$ cat src/rtl/hazard_ctrl_if.sv
// Hazard controller handshake bundle between the pipeline ID/MEM stages and hazard_ctrl.
// Latency: none, plain wires. Backpressure: stall/bubble/flush flow back to the pipeline.
// Ports: id_* describe the ID instruction, br_taken comes from MEM; fwd_a/fwd_b, stall, bubble,
//        flush and stall_count are the controller's responses.
interface hazard_ctrl_if #(
  parameter int RA_W  = 2,
  parameter int CNT_W = 16
);
  logic            id_valid;
  logic [RA_W-1:0] id_rs;
  logic [RA_W-1:0] id_rt;
  logic            id_uses_rs;
  logic            id_uses_rt;
  logic [RA_W-1:0] id_rd;
  logic            id_wr;
  logic            id_ld;
  logic            br_taken;
  logic [1:0]      fwd_a;
  logic [1:0]      fwd_b;
  logic            stall;
  logic            bubble;
  logic            flush;
  logic [CNT_W-1:0] stall_count;

  // Pipeline side
  modport master (
    output id_valid, id_rs, id_rt, id_uses_rs, id_uses_rt, id_rd, id_wr, id_ld, br_taken,
    input  fwd_a, fwd_b, stall, bubble, flush, stall_count
  );

  // Controller side
  modport slave (
    input  id_valid, id_rs, id_rt, id_uses_rs, id_uses_rt, id_rd, id_wr, id_ld, br_taken,
    output fwd_a, fwd_b, stall, bubble, flush, stall_count
  );
endinterface

$ cat src/rtl/hazard_ctrl.sv
// Hazard/forwarding controller: shadow EX/MEM/WB destinations, load-use stall, branch flush.
// Latency: stall/bubble/flush combinational same cycle; fwd_a/fwd_b registered, valid in the EX cycle.
// Backpressure: stall holds PC and IF/ID; flush outranks stall; both insert a bubble into ID/EX.
// Ports: clock, reset (async, active-high), hif (slave side of hazard_ctrl_if).
module hazard_ctrl #(
  parameter int RA_W        = 2,
  parameter int ZERO_REG    = 0,
  parameter int FLUSH_DEPTH = 1,
  parameter int CNT_W       = 16
) (
  input  logic          clock,
  input  logic          reset,
  hazard_ctrl_if.slave  hif
);

  typedef struct packed {
    logic            valid;
    logic [RA_W-1:0] rd;
    logic            wr;
    logic            ld;
  } slot_t;

  typedef enum logic {IDLE = 1'b0, FLUSH = 1'b1} state_t;

  localparam logic [2:0] FLOAD = 3'(FLUSH_DEPTH - 1);

  slot_t            s_ex, s_mem, s_wb;
  state_t           state, state_n;
  logic [2:0]       fcnt, fcnt_n;
  logic [1:0]       fwd_a_q, fwd_b_q;
  logic [CNT_W-1:0] stall_cnt;

  logic br_in, flush_c, hazard, stall_c, bubble_c;
  logic a_ex, b_ex, a_mem, b_mem;

  function automatic logic hit(input slot_t s, input logic [RA_W-1:0] op, input logic uses);
    return s.valid && s.wr && (s.rd == op) && uses && !((ZERO_REG != 0) && (op == '0));
  endfunction

  // Branch pulse is ignored while reset is held so flush stays low.
  assign br_in = hif.br_taken & ~reset;

  assign a_ex  = hit(s_ex,  hif.id_rs, hif.id_uses_rs);
  assign b_ex  = hit(s_ex,  hif.id_rt, hif.id_uses_rt);
  assign a_mem = hit(s_mem, hif.id_rs, hif.id_uses_rs);
  assign b_mem = hit(s_mem, hif.id_rt, hif.id_uses_rt);

  assign hazard   = hif.id_valid & s_ex.ld & (a_ex | b_ex);
  assign flush_c  = br_in | (state == FLUSH);
  assign stall_c  = hazard & ~flush_c;
  assign bubble_c = stall_c | flush_c;

  // fcnt holds the FLUSH-state cycles still owed, counting the current one;
  // the branch cycle itself is the first flush cycle, so FLUSH lasts FLUSH_DEPTH-1 cycles.
  always_comb begin
    state_n = state;
    fcnt_n  = fcnt;
    case (state)
      IDLE: begin
        if (br_in && (FLUSH_DEPTH > 1)) begin
          state_n = FLUSH;
          fcnt_n  = FLOAD;
        end
      end
      FLUSH: begin
        if (br_in) begin
          fcnt_n = FLOAD;
        end else if (fcnt <= 3'd1) begin
          state_n = IDLE;
          fcnt_n  = 3'd0;
        end else begin
          fcnt_n = fcnt - 3'd1;
        end
      end
      default: begin
        state_n = IDLE;
        fcnt_n  = 3'd0;
      end
    endcase
  end

  always_ff @(posedge clock or posedge reset) begin
    if (reset) begin
      state <= IDLE;
      fcnt  <= 3'd0;
    end else begin
      state <= state_n;
      fcnt  <= fcnt_n;
    end
  end

  always_ff @(posedge clock or posedge reset) begin
    if (reset) begin
      s_ex      <= '0;
      s_mem     <= '0;
      s_wb      <= '0;
      fwd_a_q   <= 2'b00;
      fwd_b_q   <= 2'b00;
      stall_cnt <= '0;
    end else begin
      s_wb  <= s_mem;
      s_mem <= s_ex;
      s_ex  <= bubble_c ? slot_t'('0) : slot_t'({hif.id_valid, hif.id_rd, hif.id_wr, hif.id_ld});
      // A bubble heading into EX needs no forwarding; otherwise the hazard is known absent here.
      if (bubble_c) begin
        fwd_a_q <= 2'b00;
        fwd_b_q <= 2'b00;
      end else begin
        fwd_a_q <= a_ex ? 2'b01 : (a_mem ? 2'b10 : 2'b00);
        fwd_b_q <= b_ex ? 2'b01 : (b_mem ? 2'b10 : 2'b00);
      end
      if (stall_c && (stall_cnt != '1)) begin
        stall_cnt <= stall_cnt + CNT_W'(1);
      end
    end
  end

  assign hif.fwd_a       = fwd_a_q;
  assign hif.fwd_b       = fwd_b_q;
  assign hif.stall       = stall_c;
  assign hif.bubble      = bubble_c;
  assign hif.flush       = flush_c;
  assign hif.stall_count = stall_cnt;

endmodule

$ cat src/flat_wrapper.sv
// flat-port wrapper written by rule: the top's interface ports become plain ports
module hazard_ctrl_flat 
#(
  parameter int RA_W        = 2,
  parameter int ZERO_REG    = 0,
  parameter int FLUSH_DEPTH = 1,
  parameter int CNT_W       = 16
)
  (clock, reset, hif_id_valid, hif_id_rs, hif_id_rt, hif_id_uses_rs, hif_id_uses_rt, hif_id_rd, hif_id_wr, hif_id_ld, hif_br_taken, hif_fwd_a, hif_fwd_b, hif_stall, hif_bubble, hif_flush, hif_stall_count);
  hazard_ctrl_if #(.RA_W(RA_W), .CNT_W(CNT_W)) hif_i ();
  input  logic clock;
  input  logic reset;
  input wire logic [$bits(hif_i.id_valid)-1:0] hif_id_valid;
  input wire logic [$bits(hif_i.id_rs)-1:0] hif_id_rs;
  input wire logic [$bits(hif_i.id_rt)-1:0] hif_id_rt;
  input wire logic [$bits(hif_i.id_uses_rs)-1:0] hif_id_uses_rs;
  input wire logic [$bits(hif_i.id_uses_rt)-1:0] hif_id_uses_rt;
  input wire logic [$bits(hif_i.id_rd)-1:0] hif_id_rd;
  input wire logic [$bits(hif_i.id_wr)-1:0] hif_id_wr;
  input wire logic [$bits(hif_i.id_ld)-1:0] hif_id_ld;
  input wire logic [$bits(hif_i.br_taken)-1:0] hif_br_taken;
  output wire logic [$bits(hif_i.fwd_a)-1:0] hif_fwd_a;
  output wire logic [$bits(hif_i.fwd_b)-1:0] hif_fwd_b;
  output wire logic [$bits(hif_i.stall)-1:0] hif_stall;
  output wire logic [$bits(hif_i.bubble)-1:0] hif_bubble;
  output wire logic [$bits(hif_i.flush)-1:0] hif_flush;
  output wire logic [$bits(hif_i.stall_count)-1:0] hif_stall_count;
  assign hif_i.id_valid = hif_id_valid;
  assign hif_i.id_rs = hif_id_rs;
  assign hif_i.id_rt = hif_id_rt;
  assign hif_i.id_uses_rs = hif_id_uses_rs;
  assign hif_i.id_uses_rt = hif_id_uses_rt;
  assign hif_i.id_rd = hif_id_rd;
  assign hif_i.id_wr = hif_id_wr;
  assign hif_i.id_ld = hif_id_ld;
  assign hif_i.br_taken = hif_br_taken;
  assign hif_fwd_a = hif_i.fwd_a;
  assign hif_fwd_b = hif_i.fwd_b;
  assign hif_stall = hif_i.stall;
  assign hif_bubble = hif_i.bubble;
  assign hif_flush = hif_i.flush;
  assign hif_stall_count = hif_i.stall_count;
  hazard_ctrl #(.RA_W(RA_W), .ZERO_REG(ZERO_REG), .FLUSH_DEPTH(FLUSH_DEPTH), .CNT_W(CNT_W)) u_core (.clock(clock), .reset(reset), .hif(hif_i));
endmodule
$ cat config.mk
export PLATFORM = ihp-sg13g2
export DESIGN_NAME = hazard_ctrl_flat
export DESIGN_NICKNAME = d
export VERILOG_FILES = /design/src/rtl/hazard_ctrl_if.sv /design/src/rtl/hazard_ctrl.sv /design/src/flat_wrapper.sv
export SDC_FILE = /design/constraint.sdc
export NUM_CORES = 1
export LEC_CHECK = 0
export ABC_AREA = 1
export BUFFER_PORTS_ARGS = -buffer_cell sg13g2_buf_2
export CAP_MARGIN = 20
export CELL_PAD_IN_SITES_DETAIL_PLACEMENT = 0
export CELL_PAD_IN_SITES_GLOBAL_PLACEMENT = 2
export CORE_MARGIN = 20
export CORE_UTILIZATION = 35
export CTS_BUF_LIST = sg13g2_buf_16
export DETAILED_ROUTE_END_ITERATION = 8
export GPL_TIMING_DRIVEN = 0
export PLACE_DENSITY_LB_ADDON = 0.1
export SETUP_SLACK_MARGIN = 0.05
export SLEW_MARGIN = 20
export SYNTH_ARGS = -nofsm -noshare
export SYNTH_HDL_FRONTEND = slang
export SYNTH_SLANG_ARGS = --single-unit
$ cat constraint.sdc
create_clock -name clock -period 1.91 [get_ports clock]
set_clock_uncertainty 0.2 [all_clocks]
set_input_delay 0.0955 -clock clock [delete_from_list [all_inputs] [get_ports clock]]
set_output_delay 0.0955 -clock clock [all_outputs]
set_load 0.02 [all_outputs]
### Yosys cells after proc, flatten, opt, wreduce, memory -nomap -nowiden

Cells that the tools add are included.

| storage, ports and cells | value |
|---|---|
| register bits after elaboration | 33 |
| bits of input ports | 14 |

| operators by class | value |
|---|---|
| equal/unequal tests | 5 |
| multiplexer cells | 12 |
| add/subtract/negate cells | 2 |
| bitwise operators | 9 |
| $lt $le $gt $ge | 1 |
| reduce and logical (&&, ||, !) cells | 11 |

Operators with widths:

| kind | count |
|---|---|
| adder 16 x 1 -> 16 bit (second input constant) | 1 |
| != test 16 bit (second input constant) | 1 |
| 2-to-1 mux 2 bit | 6 |
| logical AND 1 bit | 11 |
| equality test 2 bit | 4 |
| 2-to-1 mux 3 bit | 2 |
| 2-to-1 mux 5 bit | 1 |
| bitwise AND 1 bit | 4 |
| less-or-equal comparator 3 x 1 -> 1 bit (second input constant) | 1 |
| 2-to-1 mux 1 bit | 3 |
| OR 1 bit | 3 |
| subtractor 3 x 1 -> 3 bit (second input constant) | 1 |
| inverter 1 bit | 2 |

### Longest topological paths before layout

Gate-level depths: netlist of the first run.

| depth | value |
|---|---|
| depth after elaboration | 8 |
| mapped depth | 11 |
| depth with buffers taken out | 11 |

### Least setup slack after synthesis of the first run

OpenSTA, ideal clock, no wires.

| timing path | value |
|---|---|
| path kind | input -> register |
| start point | input port reset |
| end point | register u_core.fwd_a_q[0] (netlist: u_core.hif.fwd_a[0]) |
| data required time | 1584 ps |
| cell stages on the path | 10 |
| path slack | 97 ps |
| setup time | 126 ps |
| arrival time | 1487 ps |
| path through | inv_1 > nand2_1 > inv_1 > nor2_1 > nand3_1 > a21oi_1 > buf_1 > nor2_1 > inv_1 > nor2_1 |

| on the way | value |
|---|---|
| cells in the longest elaborated chain, start to end | 7 |

Ends and longest elaborated chain:

| element | RTL line | RTL |
|---|---|---|
| start, declared | flat_wrapper.sv:12 | `input logic reset;` |
| inverter 1 bit | hazard_ctrl.sv:41 | `assign br_in = hif.br_taken & ~reset;` |
| bitwise AND 1 bit | hazard_ctrl.sv:41 |  |
| OR 1 bit | hazard_ctrl.sv:49 | `assign flush_c = br_in \| (state == FLUSH);` |
| inverter 1 bit | hazard_ctrl.sv:50 | `assign stall_c = hazard & ~flush_c;` |
| bitwise AND 1 bit | hazard_ctrl.sv:50 |  |
| named net hif_stall | flat_wrapper.sv:24 | `output wire logic [$bits(hif_i.stall)-1:0] hif_stall;` |
| OR 1 bit | hazard_ctrl.sv:51 | `assign bubble_c = stall_c \| flush_c;` |
| named net hif_bubble | flat_wrapper.sv:25 | `output wire logic [$bits(hif_i.bubble)-1:0] hif_bubble;` |
| 2-to-1 mux 2 bit | hazard_ctrl.sv:105 | `if (bubble_c) begin` |
| end signal, assigned | hazard_ctrl.sv:109 | `fwd_a_q <= a_ex ? 2'b01 : (a_mem ? 2'b10 : 2'b00);` |
| end, declared | hazard_ctrl.sv:30 | `logic [1:0] fwd_a_q, fwd_b_q;` |

The timed path passes the listed nets, and every way through them passes these cells.
A chain may end at the register's enable or synchronous reset.

### Worst setup path in the final report of the first run

| timing path | value |
|---|---|
| start point | register u_core.stall_cnt[0] (netlist: u_core.hif.stall_count[0]) |
| end point | register u_core.stall_cnt[14] (netlist: u_core.hif.stall_count[14]) |

| on the way | value |
|---|---|
| cells in the longest elaborated chain, start to end | 2 |

Ends and longest elaborated chain:

| element | RTL line | RTL |
|---|---|---|
| start, declared | hazard_ctrl.sv:31 | `logic [CNT_W-1:0] stall_cnt;` |
| start signal, assigned | hazard_ctrl.sv:113 | `stall_cnt <= stall_cnt + CNT_W'(1);` |
| branches (longest 2 deep; another with adder 16 x 1 -> 16 bit) | - |  |

Several ways; the timed one is not identified.

==> impl_metrics.json, run 1 <==
{
  "status": "completed",
  "cpPeakStageDelay_ns": 0.21,
  "hold_viol": 0,
  "area_growth_pct": 39.7,
  "avgSynthCellArea_um2": 18.8,
  "nWellTaps": 0,
  "min_path_type": "reg -> reg",
  "crit_path_top_delay_cell": "nand3_1",
  "track_usage_pct": 4.47,
  "wire_per_inst_um": 22.6,
  "cts.sinks": 33,
  "die_y_um": 127,
  "cts_tree": "built",
  "setup_slack_ns": 0.190,
  "clk_latency_ns": 0.16,
  "post-place-ws_ns": -0.130,
  "synth.top_cell.area_share_pct": 60.6,
  "cts.htree.levels": 3,
  "grt_pass1_wl_mm": 7.55,
  "drv_cap": 0,
  "drv_fanout": 0,
  "drive_gt1_share_pct": 27.8,
  "slew_headroom_pct": 90.7,
  "drc": 0,
  "cts-root-buf": "buf_16",
  "p_per_area_nw_per_um2": 549,
  "die_w_um": 127,
  "critPathMaxFanout": 4,
  "path_clk_slew_ns": 0.02,
  "fmax_mhz": 581,
  "rsz0062_at_grt": "true",
  "critPathMostFrequentCell": "nor3_2",
  "p_leak_uw": 0.246,
  "fill_cells": 405,
  "synth_area_um2": 2670,
  "n_antenna_cell": 0,
  "antenna_found_initial": 0,
  "dr_total_vias": 1122,
  "critPathArrivalTime_ns": 1.56,
  "synth_area_leader_cell": "dfrbpq_1",
  "crit_path_end_kind": "flop",
  "nets": 225,
  "irDropWorstVdd_mv": 9.51,
  "cts_buffers": 9,
  "grt_start_max_net_pins": 9,
  "drt-initial-drc-count": 51,
  "synth_common_cells": "33 x dfrbpq_1, 16 x inv_1, 14 x xnor2_1",
  "final.period_utilization_pct": 90.0,
  "critPathRequiredTime_ns": 1.75,
  "synth-seq-area-share_pct": 60.6,
  "worstSetupPathType": "reg -> reg",
  "gp_congestion": 0.503,
  "grt_pass1_vias": 1225,
  "vias_per_cell": 5.19,
  "layout_min_cycle_time_ns": 1.72,
  "portBuffers": 36,
  "worst_pin_slew_ns": 0.233,
  "critPathLaunchType": "flop",
  "fp.coreArea_um2": 7220,
  "synth_fp_nets": 156,
  "drtPass1Iterations": 4,
  "yosysWarnings": 1,
  "synth.distinct_cells": 21,
  "hpwlAfterDp_mm": 3.66,
  "holdWs_ns": 0.00238,
  "die_area_um2": 16200,
  "syn_inst": 142,
  "pin_count": 37,
  "drv_slew": 0,
  "clk_path_buf_depth": 2,
  "postRouteAntennaNets": 0,
  "grt-ovfl-total": 0,
  "rows": 22,
  "start_util_pct": 36.9,
  "ys_top_cells_by_area": "dfrbpq_1 61%, xnor2_1 7.6%, nand3_1 3.4%",
  "final-setup-viol-count": 0,
  "wl_mm": 4.87,
  "worstPathCellList": "nand2_2, nor3_2, nand4_1, nor3_2, nand3_1, nor3_2, nand3_1, nor3_1, nor2b_1",
  "synth.most_common_cell": "dfrbpq_1",
  "ys_seq_elements": 33,
  "ys.flop_type": "dfrbpq_1"
}
-- cells in the final DEF, fill, tap and decap left out --
cell type | Yosys | routed
nor3_1 | 3 | 3
nand3_1 | 10 | 10
nor2_1 | 10 | 10
nand2b_2 | 1 | 1
xor2_1 | 5 | 5
inv_2 | 1 | 2
nand2b_1 | 4 | 4
nor3_2 | 3 | 3
buf_2 | 0 | 37
buf_16 | 0 | 9
a21oi_2 | 0 | 1
buf_1 | 1 | 9
nand2_1 | 9 | 9
xnor2_1 | 14 | 14
o21ai_1 | 4 | 4
dlygate4sd3_1 | 0 | 11
dfrbpq_2 | 0 | 2
inv_1 | 16 | 22
dfrbpq_1 | 33 | 31
buf_4 | 1 | 3
nand2_2 | 2 | 2
a21oi_1 | 9 | 8
nor2b_1 | 8 | 8
nand3b_1 | 3 | 3
nand4_1 | 4 | 4
nor4_1 | 1 | 1
-- worst paths after layout --
kind                                         endpoint  depth (start not counted)                       from  slack, ns
max                        u_core.hif.stall_count[14]                          9  u_core.hif.stall_count[0]       0.19
min                                   u_core.s_mem[1]                          0             u_core.s_ex[1]      0.002
max reg2reg                u_core.hif.stall_count[14]                          9  u_core.hif.stall_count[0]       0.19
min reg2reg                           u_core.s_mem[1]                          0             u_core.s_ex[1]      0.002
max in group asynchronous              u_core.s_ex[2]                          4                      reset       1.14
min in group asynchronous             u_core.s_mem[4]                          3                      reset       0.10
-- sequential cells by signal, summed over array words and instances (netlist names) --
name and flops:
u_core.fcnt 3, u_core.hif.fwd_a 2, u_core.hif.fwd_b 2, u_core.hif.stall_count 16
u_core.s_ex 5, u_core.s_mem 4, u_core.state 1
-- metal layers --
layer | track usage, % | vias up | share of wire (%) | wire length [um]
Metal5 | 0 | - | 0 | 0
Metal4 | 0 | 0 | 0.31 | 15
Metal3 | 6.84 | 4 | 44 | 2150
Metal2 | 11.6 | 489 | 56 | 2710
Metal1 | - | 629 | - | -
-- metrics by stage --
step / instance area, um^2 / instances / setup TNS, ns / util [%] / power (uW)
finish: 3730 / 216 / 0 / 51.6 / 2050
detailed placement: 3050 / 185 / -1.11 / 42.2 / 1090
global placement: 3000 / 178 / -5.29 / 41.5 / 1080
global route: 3730 / 216 / 0 / 51.6 / 2100
floorplan: 2670 / 142 / 0 / - / 1050
CTS: 3690 / 213 / 0 / 51.1 / 2060
-- timing repair --
item	CTS	global route
setup endpoints to repair	9	12
hold buffers	11	0
resized for setup	4	5
pin swaps	3	6
setup buffers	1	3
endpoints found under the hold margin	10	0
-- power breakdown --
| group | total [uW] | internal (uW) | switching (uW) |
|---|---|---|---|
| registers | 999 | 976 | 22.7 |
| logic | 99.0 | 54.2 | 44.8 |
| clock network | 947 | 694 | 253 |
-- worst max-delay path, delay by kind of cell (launching register included) --
family	cells	cell delay, ns
flops	1	0.20
simple gates	9	1.20
-- area by class of cell --
cell class / count / area (um^2) / share of cell area, %
flip-flops and latches: 33 / 1620 / 43.5
multi-input cells: 90 / 942 / 25.3
repair buffers: 58 / 602 / 16.2
clock buffers: 9 / 408 / 10.9
inverters: 17 / 96.2 / 2.58
clock inverters: 7 / 38.1 / 1.02
plain buffers: 2 / 21.8 / 0.584
-- cells by family after synthesis --
group | count (synthesis) | synth area share (%)
AOI/OAI and AO/OA | 13 | 4.42
xor gates and xnor gates | 19 | 10.3
buffers and inverters | 19 | 4.35
DFF | 33 | 60.6
and+or+nand+nor | 58 | 20.3
Note: power is estimated with default switching activity, not from simulation.
==> run 2: changes to the inputs <==
- CORE_ASPECT_RATIO: unset -> 0.8
==> run 2 against run 1 <==
Effect of this change: the flow now finishes with violations (hold timing); wire length grew 8.6%; clock power barely moved; first-iteration DRC count is 27% lower; flip-flop and latch count unchanged; sequential power about the same; sequential share of layout area shrank 1.1 points; die area rose by 0.27%; total power grew 0.31%; combinational power increased by 7%; critical path depth is 1 higher; cell area up 2.5%.
==> impl_metrics.json, run 2 (synthesis results as in run 1) <==
{
  "post_dp_cell_area_um2": 3050,
  "p_per_area_nw_per_um2": 537,
  "seq_area_um2": 1620,
  "portBuffers": 36,
  "drc": 0,
  "cts-root-buf": "buf_16",
  "n_antenna_cell": 0,
  "final-setup-viol-count": 0,
  "grt-ovfl-total": 0,
  "grt_pass1_wl_mm": 8.27,
  "die_area_um2": 16300,
  "min_path_type": "in -> async",
  "irDropWorstVdd_mv": 3.85,
  "fill_cells": 391,
  "final.period_utilization_pct": 91.6,
  "worstPathCellList": "dlygate4sd3_1, buf_2, xnor2_1, nand4_1, a21oi_2, buf_1, buf_2, nand3_1, nand2b_1, xnor2_1",
  "drt-initial-drc-count": 37,
  "track_usage_pct": 4.64,
  "vias_per_cell": 5.22,
  "postRouteAntennaNets": 0,
  "cts_buffers": 9,
  "path_clk_slew_ns": 0.02,
  "clk_path_buf_depth": 2,
  "drtPass1Iterations": 4,
  "nets": 237,
  "cpPeakStageDelay_ns": 0.36,
  "drv_slew": 0,
  "die_w_um": 138,
  "p_leak_uw": 0.227,
  "drv_cap": 0,
  "cts.sinks": 33,
  "dr_total_vias": 1191,
  "status": "finished, violations left",
  "crit_path_end_kind": "flop",
  "worstSetupPathType": "in -> reg",
  "critPathLaunchType": "input port",
  "cts_tree": "built",
  "mostFrequentLayoutCells": "40 x buf_2, 31 x dfrbpq_1, 21 x inv_1",
  "grt_start_max_net_pins": 9,
  "crit_path_top_delay_cell": "dlygate4sd3_1",
  "clk_latency_ns": 0.16,
  "wl_mm": 5.29,
  "critPathArrivalTime_ns": 1.58,
  "slew_headroom_pct": 90.5,
  "violations": "hold timing",
  "grt_pass1_vias": 1298,
  "nWellTaps": 0,
  "multi_input_area_um2": 949,
  "fp.coreArea_um2": 7000,
  "design_area_um2": 3820,
  "critPathRequiredTime_ns": 1.75,
  "final_common_cell": "buf_2",
  "hold_viol": 4,
  "rsz0062_at_grt": "false",
  "final_util_pct": 54.6,
  "cts.htree.levels": 3,
  "rows": 19,
  "antenna_found_initial": 0,
  "pin_count": 37,
  "wire_per_inst_um": 23.2,
  "critPathMaxFanout": 8,
  "drive_gt1_share_pct": 28.5,
  "drv_fanout": 0,
  "die_y_um": 118,
  "largest_reg_flops": 16,
  "gp_congestion": 0.520,
  "start_util_pct": 38.1,
  "layout_min_cycle_time_ns": 1.75,
  "hpwlAfterDp_mm": 3.78,
  "fmax_mhz": 572,
  "holdWs_ns": -0.00254,
  "worst_pin_slew_ns": 0.239,
  "area_growth_pct": 43.2
}
run 2: cell count changes in the layout (fill, tap and decap cells not counted), sizes merged:
cell / before / now
buf: 58 / 71
dlygate4sd3: 11 / 10
run 2: worst paths after layout:
check                                              to  slack, ns                       from  cells past startpoint
min reg2reg                           u_core.s_mem[4]       0.01             u_core.s_ex[4]                      0
max in group asynchronous              u_core.s_ex[4]       0.94                      reset                      4
min in group clock                    u_core.s_mem[4]       0.01             u_core.s_ex[4]                      0
max                        u_core.hif.stall_count[10]       0.16               hif_id_rt[1]                     10
min                         u_core.hif.stall_count[7]     -0.003                      reset                      2
max reg2reg                 u_core.hif.stall_count[9]       0.19  u_core.hif.stall_count[0]                     12
run 2: final cells by class:
class | instances | share of cell area, %
Sequential cell | 33 | 42.4
Buffer | 2 | 0.570
Timing Repair Buffer | 70 | 17.9
Inverter | 17 | 2.56
Clock buffer | 9 | 10.7
Multi-Input combinational cell | 90 | 24.8
Clock inverter | 7 | 0.997
run 2: metal layers:
metal	part of all wire [%]	vias to the layer above	global-route usage [%]	wire length, um
Metal1	-	651	-	-
Metal2	56	534	11.8	2940
Metal3	44	6	7.35	2330
Metal4	0.32	0	0	17
Metal5	0	-	0	0
run 2: power breakdown:
part,internal [uW],switching (uW),total [uW]
Combinational,55.4,50.1,106
Clock,694,254,948
Sequential,976,21.6,998
Total,1730,326,2050
run 2: timing repair:
action                                  in CTS  in global routing
hold endpoints to repair                    11                  0
endpoints found under the setup margin      16                 13
pin swaps                                    2                  7
resized for setup                            6                  5
hold buffers                                10                  0
setup buffers                               12                  8
run 2: critical path, delay by kind of cell:
family,cells,cell delay [ns]
AND/OR/NAND/NOR,3,0.43
XOR/XNOR,2,0.17
AO/OA/AOI/OAI,1,0.16
buffers and inverters,4,0.73
run 2: through the flow:
| step | total power, uW | instances | setup slack (ns) | setup TNS (ns) |
|---|---|---|---|---|
| floorplan | 1050 | 142 | 0.0968 | 0 |
| CTS | 2060 | 223 | 0.0518 | 0 |
| global placement | 1080 | 178 | -0.296 | -5.07 |
| global route | 2110 | 228 | 0.0436 | 0 |
| detailed placement | 1090 | 185 | -0.360 | -4.74 |
| finish | 2050 | 228 | 0.161 | 0 |
==> run 3: changes to the inputs <==
- CORE_UTILIZATION: 35 -> 32
- clock period: 1.91 -> 1.6 ns (I/O delays scaled with it)
==> run 3 against run 2 <==
Effect of this change: the run ends with setup timing unresolved; cell area grew 5.6%; flip-flop and latch count stayed put; global-route usage is 0.051 points higher; wire length grew 2.7%; critical path type is now reg -> reg.
==> impl_metrics.json, run 3 (synthesis results as in run 1) <==
{
  "slew_headroom_pct": 91.2,
  "fin_setup_tns_ns": -0.169,
  "r2r_slack_ns": -0.03,
  "dp.cells": 185,
  "clk_path_buf_depth": 2,
  "drt-initial-drc-count": 28,
  "hpwlAfterDp_mm": 3.76,
  "cts_tree": "built",
  "grt_pass1_vias": 1321,
  "die_area_um2": 17300,
  "drv_slew": 0,
  "critPathLaunchType": "flop",
  "finalPower_uw": 2460,
  "drv_fanout": 0,
  "layout_min_cycle_time_ns": 1.63,
  "violations": "setup timing",
  "post_dp_cell_area_um2": 3060,
  "drv_cap": 0,
  "path_clk_slew_ns": 0.02,
  "worstSetupPathType": "reg -> reg",
  "vias_per_cell": 4.99,
  "die_w_um": 142,
  "status": "finished, violations left",
  "critPathRequiredTime_ns": 1.43,
  "portBuffers": 36,
  "critPathArrivalTime_ns": 1.46,
  "fill_cells": 440,
  "final.period_utilization_pct": 102,
  "grt_start_max_net_pins": 9,
  "die_y_um": 122,
  "setup_slack_ns": -0.0347,
  "rows": 20,
  "nets": 248,
  "gp_congestion": 0.491,
  "irDropWorstVdd_mv": 4.76,
  "hold_viol": 0,
  "grt_pass1_wl_mm": 8.42,
  "fmax_mhz": 612,
  "nWellTaps": 0,
  "dr_total_vias": 1192,
  "area_growth_pct": 51.1,
  "n_antenna_cell": 0,
  "drc": 0,
  "pin_count": 37,
  "crit_path_end_kind": "flop",
  "antenna_found_initial": 0,
  "wire_per_inst_um": 22.7,
  "p_leak_uw": 0.260,
  "grt-ovfl-total": 0,
  "mostFrequentLayoutCells": "38 x buf_2, 29 x dfrbpq_1, 26 x buf_1",
  "min_path_type": "reg -> reg",
  "drtPass1Iterations": 4,
  "worst_pin_slew_ns": 0.221,
  "design_area_um2": 4030,
  "rsz0062_at_grt": "true",
  "p_per_area_nw_per_um2": 609,
  "final_common_cell": "buf_2",
  "holdWs_ns": 0.000926,
  "cts.sinks": 33,
  "start_util_pct": 34.7,
  "fp.coreArea_um2": 7690,
  "drive_gt1_share_pct": 31.8,
  "critPathMaxFanout": 8,
  "cts.htree.levels": 3,
  "fin_cells": 239,
  "cts-root-buf": "buf_16",
  "wl_mm": 5.44,
  "largest_reg_flops": 16,
  "final-setup-viol-count": 10,
  "postRouteAntennaNets": 0,
  "track_usage_pct": 4.69,
  "cts_buffers": 9,
  "clk_latency_ns": 0.16
}
run 3: path summary, 6_finish.rpt:
path                                           startpoint                          to  cells after the start
worst min-delay path                       u_core.s_ex[4]             u_core.s_mem[4]                      0
worst max-delay path            u_core.hif.stall_count[1]   u_core.hif.stall_count[7]                     12
max in group asynchronous                           reset  u_core.hif.stall_count[15]                      3
worst max register to register  u_core.hif.stall_count[1]   u_core.hif.stall_count[7]                     12
worst min register to register             u_core.s_ex[4]             u_core.s_mem[4]                      0
min in group asynchronous                           reset              u_core.s_ex[3]                      3
run 3: final cells by class:
cell class | count | area, um^2 | area share (%)
clock inverters | 7 | 38.1 | 0.945
multi-input cells | 90 | 974 | 24.2
repair buffers | 81 | 855 | 21.2
clock buffers | 9 | 408 | 10.1
inverters | 17 | 102 | 2.52
flip-flops and latches | 33 | 1620 | 40.3
plain buffers | 2 | 32.7 | 0.810
run 3: metal layers:
layer / up-vias / GRT usage (%) / share of wire (%) / wire [um]
Metal1: 682 / - / - / -
Metal2: 502 / 11.8 / 54 / 2960
Metal5: - / 0 / 0 / 0
Metal4: 0 / 0 / 0.66 / 36
Metal3: 8 / 7.51 / 45 / 2450
run 3: what timing repair did:
| item | 4_1_cts | 5_1_grt |
|---|---|---|
| cloned | 0 | 0 |
| setup endpoints to repair | 28 | 18 |
| pin swaps | 10 | 8 |
| setup buffers | 29 | 5 |
| gates resized for setup | 23 | 3 |
| hold endpoints to repair | 14 | 0 |
| hold buffers | 11 | 0 |
run 3: critical path, stage by stage (launching register included):
cell and delay (ns):
dfrbpq_2 0.18, nand2_2 0.06, nor3_2 0.09, nand4_1 0.18, nor3_2 0.13, nand3_1 0.11, buf_1 0.10, nor2_2 0.05
nand2b_2 0.07, buf_8 0.09, buf_16 0.07, nand3b_1 0.05, xnor2_1 0.10
run 3: power breakdown:
part           switching, uW  total, uW  internal [uW]
Clock                    304       1130            828
Sequential              23.9       1190           1170
Combinational           60.1        133           73.3
Total                    388       2460           2070
run 3: stage by stage:
stage,worst slack (ns),utilization (%)
floorplan,0.0525,-
global placement,-0.287,39.1
detailed placement,-0.670,39.7
CTS,-0.0825,51.7
global route,-0.158,52.4
finish,-0.0347,52.4
